==> config.mk <==
export PLATFORM = ihp-sg13g2
export DESIGN_NAME = uart_hamming_rx
export DESIGN_NICKNAME = d
export VERILOG_FILES = /design/src/rtl/hamming_pkg.sv /design/src/rtl/hamming74_decode.sv /design/src/rtl/uart_hamming_rx.sv
export SDC_FILE = /design/constraint.sdc
export NUM_CORES = 1
export LEC_CHECK = 0
export BUFFER_PORTS_ARGS = -buffer_cell sg13g2_buf_2
export CAP_MARGIN = 20
export CORE_MARGIN = 20
export CORE_UTILIZATION = 30
export CTS_CLUSTER_SIZE = 4
export DETAILED_ROUTE_END_ITERATION = 12
export PLACE_DENSITY = 0.42
export SETUP_SLACK_MARGIN = 0.15
export SLEW_MARGIN = 40
export SYNTH_ARGS = -nofsm -noshare
export SYNTH_HDL_FRONTEND = slang
export SYNTH_HIERARCHICAL = 1
export SYNTH_SLANG_ARGS = --single-unit
==> constraint.sdc <==
create_clock -name clk -period 1.4 [get_ports clk]
set_input_delay 0.07 -clock clk [delete_from_list [all_inputs] [get_ports clk]]
set_output_delay 0.07 -clock clk [all_outputs]
set_load 0.01 [all_outputs]
==> src/rtl/hamming_pkg.sv <==
// Shared definitions for the Hamming(7,4) UART receive path.
// Holds the receiver FSM state encoding, the Hamming code bit positions
// (index i holds Hamming position i+1) and the 8N1 frame constants.
package hamming_pkg;

  typedef enum logic [2:0] {
    ST_IDLE      = 3'd0,
    ST_START     = 3'd1,
    ST_DATA      = 3'd2,
    ST_STOP      = 3'd3,
    ST_DECODE    = 3'd4,
    ST_WAIT_IDLE = 3'd5
  } rx_state_e;

  // Code word layout: code = {d3,d2,d1,p4,d0,p2,p1}
  localparam int CODE_W = 7;
  localparam int P1     = 0;
  localparam int P2     = 1;
  localparam int D0     = 2;
  localparam int P4     = 3;
  localparam int D1     = 4;
  localparam int D2     = 5;
  localparam int D3     = 6;

  // UART byte layout: {pad, code[6:0]}
  localparam int DATA_BITS = 8;
  localparam int PAD_BIT   = 7;

endpackage

==> src/rtl/hamming74_decode.sv <==
// Combinational Hamming(7,4) decoder with single-bit error correction.
// Ports:
//   code      in  7  received code word {d3,d2,d1,p4,d0,p2,p1}
//   data      out 4  corrected nibble {d3,d2,d1,d0}
//   syndrome  out 3  raw syndrome {s4,s2,s1}; value = position of the bad bit
//   corrected out 1  syndrome nonzero, one code bit was flipped
// Two-bit errors produce a nonzero syndrome and are miscorrected; nothing
// here can tell them apart from single-bit errors.
module hamming74_decode
  import hamming_pkg::*;
(
  input  logic [CODE_W-1:0] code,
  output logic [3:0]        data,
  output logic [2:0]        syndrome,
  output logic              corrected
);

  logic [CODE_W-1:0] fixed;

  // NOTE: every signal assigned in a combinational block gets a value on
  // every path (here, unconditionally); a missing assignment infers a latch.
  always_comb begin
    syndrome[0] = code[P1] ^ code[D0] ^ code[D1] ^ code[D3];
    syndrome[1] = code[P2] ^ code[D0] ^ code[D2] ^ code[D3];
    syndrome[2] = code[P4] ^ code[D1] ^ code[D2] ^ code[D3];
    corrected   = |syndrome;

    // Syndrome names the 1-based position in error; flip exactly that bit.
    for (int i = 0; i < CODE_W; i++) begin
      fixed[i] = code[i] ^ (syndrome == 3'(i + 1));
    end

    data = {fixed[D3], fixed[D2], fixed[D1], fixed[D0]};
  end

endmodule

==> src/rtl/uart_hamming_rx.sv <==
// 8N1 UART receiver that decodes each byte {pad, code[6:0]} as a
// Hamming(7,4) code word and delivers the corrected nibble.
// Ports:
//   clk, rst_n  clock, asynchronous active-low reset
//   rx          asynchronous serial input, idles high
//   data_out    corrected nibble, held until the next good frame
//   data_valid  one-cycle pulse when data_out/corrected/syndrome/pad_err update
//   corrected   last frame had a nonzero syndrome
//   syndrome    last frame's raw syndrome {s4,s2,s1}
//   pad_err     last frame had byte bit 7 set (nibble still delivered)
//   frame_err   one-cycle pulse when the stop bit is sampled low
//   rx_busy     high whenever the receiver is not idle
module uart_hamming_rx
  import hamming_pkg::*;
#(
  parameter int CLKS_PER_BIT = 16
) (
  input  logic       clk,
  input  logic       rst_n,
  input  logic       rx,
  output logic [3:0] data_out,
  output logic       data_valid,
  output logic       corrected,
  output logic [2:0] syndrome,
  output logic       pad_err,
  output logic       frame_err,
  output logic       rx_busy
);

  localparam int                CNT_W    = $clog2(CLKS_PER_BIT);
  localparam logic [CNT_W-1:0]  HALF_M1  = CNT_W'(CLKS_PER_BIT / 2 - 1);
  localparam logic [CNT_W-1:0]  FULL_M1  = CNT_W'(CLKS_PER_BIT - 1);
  localparam logic [CNT_W-1:0]  CNT_ONE  = CNT_W'(1);
  localparam logic [2:0]        LAST_BIT = 3'(DATA_BITS - 1);

  rx_state_e            state_q, state_d;
  logic                 rx_meta_q, rx_s_q;
  logic [CNT_W-1:0]     cnt_q, cnt_d;
  logic [2:0]           bit_idx_q, bit_idx_d;
  logic [DATA_BITS-1:0] shift_q, shift_d;
  logic [3:0]           data_out_q, data_out_d;
  logic                 data_valid_q, data_valid_d;
  logic                 corrected_q, corrected_d;
  logic [2:0]           syndrome_q, syndrome_d;
  logic                 pad_err_q, pad_err_d;
  logic                 frame_err_q, frame_err_d;

  logic [3:0]           dec_data;
  logic [2:0]           dec_syndrome;
  logic                 dec_corrected;

  hamming74_decode u_decode (
    .code      (shift_q[CODE_W-1:0]),
    .data      (dec_data),
    .syndrome  (dec_syndrome),
    .corrected (dec_corrected)
  );

  // State register. The synchroniser resets to 1 so a reset never looks
  // like a start bit.
  // NOTE: clocked state uses non-blocking assignments so every flop samples
  // the pre-edge values, independent of statement order.
  always_ff @(posedge clk or negedge rst_n) begin
    if (!rst_n) begin
      state_q   <= ST_IDLE;
      rx_meta_q <= 1'b1;
      rx_s_q    <= 1'b1;
    end else begin
      state_q   <= state_d;
      rx_meta_q <= rx;
      rx_s_q    <= rx_meta_q;
    end
  end

  // Next-state logic. All line sampling uses the synchronised rx_s_q.
  always_comb begin
    state_d = state_q;
    unique case (state_q)
      ST_IDLE:      if (!rx_s_q) state_d = ST_START;
      ST_START:     if (cnt_q == HALF_M1) state_d = rx_s_q ? ST_IDLE : ST_DATA;
      ST_DATA:      if (cnt_q == FULL_M1 && bit_idx_q == LAST_BIT) state_d = ST_STOP;
      ST_STOP:      if (cnt_q == FULL_M1) state_d = rx_s_q ? ST_DECODE : ST_WAIT_IDLE;
      ST_DECODE:    state_d = ST_IDLE;
      // A held-low line (break) parks here instead of retriggering a frame.
      ST_WAIT_IDLE: if (rx_s_q) state_d = ST_IDLE;
      default:      state_d = ST_IDLE;
    endcase
  end

  // Datapath: counters, shift register and result registers.
  always_comb begin
    cnt_d        = cnt_q + CNT_ONE;
    bit_idx_d    = bit_idx_q;
    shift_d      = shift_q;
    data_out_d   = data_out_q;
    corrected_d  = corrected_q;
    syndrome_d   = syndrome_q;
    pad_err_d    = pad_err_q;
    data_valid_d = 1'b0;
    frame_err_d  = 1'b0;

    unique case (state_q)
      ST_IDLE: cnt_d = '0;
      ST_START: begin
        // Mid start bit: the data bit centres are whole bit-times from here.
        if (cnt_q == HALF_M1) begin
          cnt_d     = '0;
          bit_idx_d = '0;
        end
      end
      ST_DATA: begin
        if (cnt_q == FULL_M1) begin
          cnt_d            = '0;
          shift_d[bit_idx_q] = rx_s_q;
          bit_idx_d        = bit_idx_q + 3'd1;
        end
      end
      ST_STOP: begin
        if (cnt_q == FULL_M1 && !rx_s_q) frame_err_d = 1'b1;
      end
      ST_DECODE: begin
        data_valid_d = 1'b1;
        data_out_d   = dec_data;
        corrected_d  = dec_corrected;
        syndrome_d   = dec_syndrome;
        pad_err_d    = shift_q[PAD_BIT];
      end
      ST_WAIT_IDLE: cnt_d = '0;
      default:      cnt_d = '0;
    endcase
  end

  always_ff @(posedge clk or negedge rst_n) begin
    if (!rst_n) begin
      cnt_q        <= '0;
      bit_idx_q    <= '0;
      shift_q      <= '0;
      data_out_q   <= '0;
      data_valid_q <= 1'b0;
      corrected_q  <= 1'b0;
      syndrome_q   <= '0;
      pad_err_q    <= 1'b0;
      frame_err_q  <= 1'b0;
    end else begin
      cnt_q        <= cnt_d;
      bit_idx_q    <= bit_idx_d;
      shift_q      <= shift_d;
      data_out_q   <= data_out_d;
      data_valid_q <= data_valid_d;
      corrected_q  <= corrected_d;
      syndrome_q   <= syndrome_d;
      pad_err_q    <= pad_err_d;
      frame_err_q  <= frame_err_d;
    end
  end

  // Output logic.
  always_comb begin
    rx_busy    = (state_q != ST_IDLE);
    data_out   = data_out_q;
    data_valid = data_valid_q;
    corrected  = corrected_q;
    syndrome   = syndrome_q;
    pad_err    = pad_err_q;
    frame_err  = frame_err_q;
  end

endmodule

==> flow_summary.ini <==
[sta]
fin_crit_sh_pct = 81.3
maxSlewViolCount = 0
skew_ns = 0.00375
tns_ns = 0
fin_crit_ns = 1.14
hold_viol_final = 0
drv_fanout = 0
fmaxAchievable_mhz = 879
setup_viol = 0
rsz0062_at_grt = no
tightest_slew_ns = 0.338
relSlewSlack_pct = 86.5

[worst_setup_path]
crit_required_ns = 1.51
startpoint_type = flop
reg2reg_slack_ns = 0.26
cp-startpoint = cnt_q[0]$_DFF_PN0_
cp-endpoint = shift_q[5]$_DFFE_PN0P_
timing.rr.end = shift_q[5]$_DFFE_PN0P_
ff2ff_path_depth = 3
worstSetupPathType = reg -> reg
r2r_start = cnt_q[0]$_DFF_PN0_
end_kind = flop
crit_fanout = 6
critical_path_arrival_ns = 1.24

[die]
die-area_mm2 = 0.0193
row_count = 25
die_w_um = 139
taps = 0
initial_utilization_pct = 31.5
fp.coreArea_mm2 = 0.00934
die_h_um = 139
io-pin-count = 15

[cts]
cts_tree = built
cts_max_level = 3
ctsResizeCount = 0
clockRootBuffer = buf_4
insertion_delay_ns = 0.22
path_clk_slew_ns = 0.04
cts_buffer_depth = 2
numCtsBuffers = 9
cts.sinks = 31

[layout]
final_net_count = 194
multiInputGateArea_mm2 = 0.00130
ff_latch_area_mm2 = 0.00152
instances_no_fill = 190
n_antenna_cell = 0
layout_common_cells = dfrbpq_1, mux2_1, buf_2
layout_commonest_cell = dfrbpq_1
drive_gt1_share_pct = 14.7
area_delta_synth_final_pct = 10.6
fillCellCount = 602

[pwr]
vdd_drop_max_v = 0.00330
p_leak_nw = 395
p_total_mw = 2.30
power_density_mw_per_mm2 = 706

[global_routing]
grt_antenna_before_repair = 0
grt_max_degree = 9
grt_pass1_vias = 1213
grt_usage_pct = 3.59
grt_pass1_wl_um = 7520
grt_overflow = 0

[route]
drtIter0Drc = 39
drc_errors = 0
first_pass_iters = 4
vias = 1158
wl_per_cell_um = 24.9
vias_per_cell = 6.09
ant_nets = 0
routed_wl_um = 4730

[run]
max_cap_viol_count = 0

[logic_synthesis]
ys_top_cells_by_area = dfrbpq_1, mux2_1, xnor2_1
synth_top_area_share_pct = 51.6
synth_seq_area_share_pct = 51.6
netlist_area_mm2 = 0.00294
synth_cell_type_count = 28
synthCells = 158
synth_area_leader_cell = dfrbpq_1
syn_avg_cell_area_um2 = 18.6
ys_warn_count = 4
synth_nets = 161
ys_ff_latch = 31

[outcome]
status = complete, no violations

[placed_design]
gp_congestion = 0.456
dp_hpwl_um = 3610
numPortBuffers = 14
place_inst = 178

[min_path]
min_path_type = in -> async
==> layer usage <==
layer	part of all wire, %	vias to the layer above	routed length, um	track usage [%]
Metal1	-	630	-	-
Metal2	57	526	2690	9.07
Metal3	43	2	2040	5.71
Metal4	0.063	0	3	0
Metal5	0	-	0	0
==> through the flow <==
step	setup WS [ns]	utilization, %	instance area, um^2	hold WS [ns]
finish	0.262	34.9	3260	0.0876
global route	0.164	34.9	3260	0.0778
CTS	0.234	34.8	3250	0.0889
detailed placement	0.243	33.1	3100	0.185
global placement	0.255	33.1	3100	0.181
floorplan	0.376	-	2940	0.121
==> state kept, by name, indices dropped and copies added, names as in the netlist <==
signal      flops
state_q         3
data_out        4
rx_meta_q       1
syndrome        3
cnt_q           4
data_valid      1
bit_idx_q       3
pad_err         1
corrected       1
frame_err       1
shift_q         8
rx_s_q          1
==> final cells by class <==
cell class	instances	share of cell area, %
clock inverter	1	0.167
inverter	12	2.01
multi-input combinational	110	40.1
clock buffer	9	4.01
sequential	31	46.6
timing repair buffer	27	7.13
==> how the worst min path moves through the flow <==
stage	slack, ns	start	end
after floorplan	0.12	rx	rx_meta_q$_DFF_PN1_
after global placement	0.18	rx	rx_meta_q$_DFF_PN1_
after detailed placement	0.18	rx	rx_meta_q$_DFF_PN1_
after CTS	0.09	rst_n	rx_meta_q$_DFF_PN1_
after global routing	0.08	rst_n	rx_meta_q$_DFF_PN1_
final	0.09	rst_n	rx_meta_q$_DFF_PN1_
==> report_power, final <==
part           switching (mW)  internal [mW]
Sequential             0.0793           1.33
Clock                   0.208          0.237
Combinational           0.248          0.197
Total                   0.535           1.76
==> cell families (layout without fill, tap and decap cells) <==
logic type                after synthesis  after routing  synth area share [%]
DFF                                    31             31                  51.6
AOI/OAI and AO/OA                      16             16                  5.30
xor gates and xnor gates               16             16                  7.89
buffers and inverters                  17             49                  4.13
and+or+nand+nor                        59             59                  19.4
muxes                                  19             19                  11.7
==> repair_timing <==
| action | in CTS | in global routing |
|---|---|---|
| hold buffers | 1 | 0 |
| hold endpoints to repair | 1 | 0 |
| setup buffers | 0 | 1 |
| setup endpoints to repair | 0 | 1 |
==> cell usage after synthesis <==
cell      count
dfrbpq_1     31
mux2_1       19
inv_1        12
xnor2_1       9
o21ai_1       8
nand2_1       7
nor2_1        7
xor2_1        7
nand3_1       6
nand4_1       6
a21oi_1       5
nand2b_1      5
nor2b_1       5
nor3_1        5
and2_1        4
nand3b_1      4
nor4_1        3
and3_1        2
buf_1         2
buf_2         2
nor3_2        2
a21o_1        1
a221oi_1      1
a22oi_1       1
buf_8         1
nor2_2        1
nor2b_2       1
or3_1         1
==> critical path, cell delays in order, from the launching register on <==
cell,delay [ns]
dfrbpq_1,0.25
nand4_1,0.32
nor4_1,0.25
mux2_1,0.20
Power figures use the tool's default switching activity.
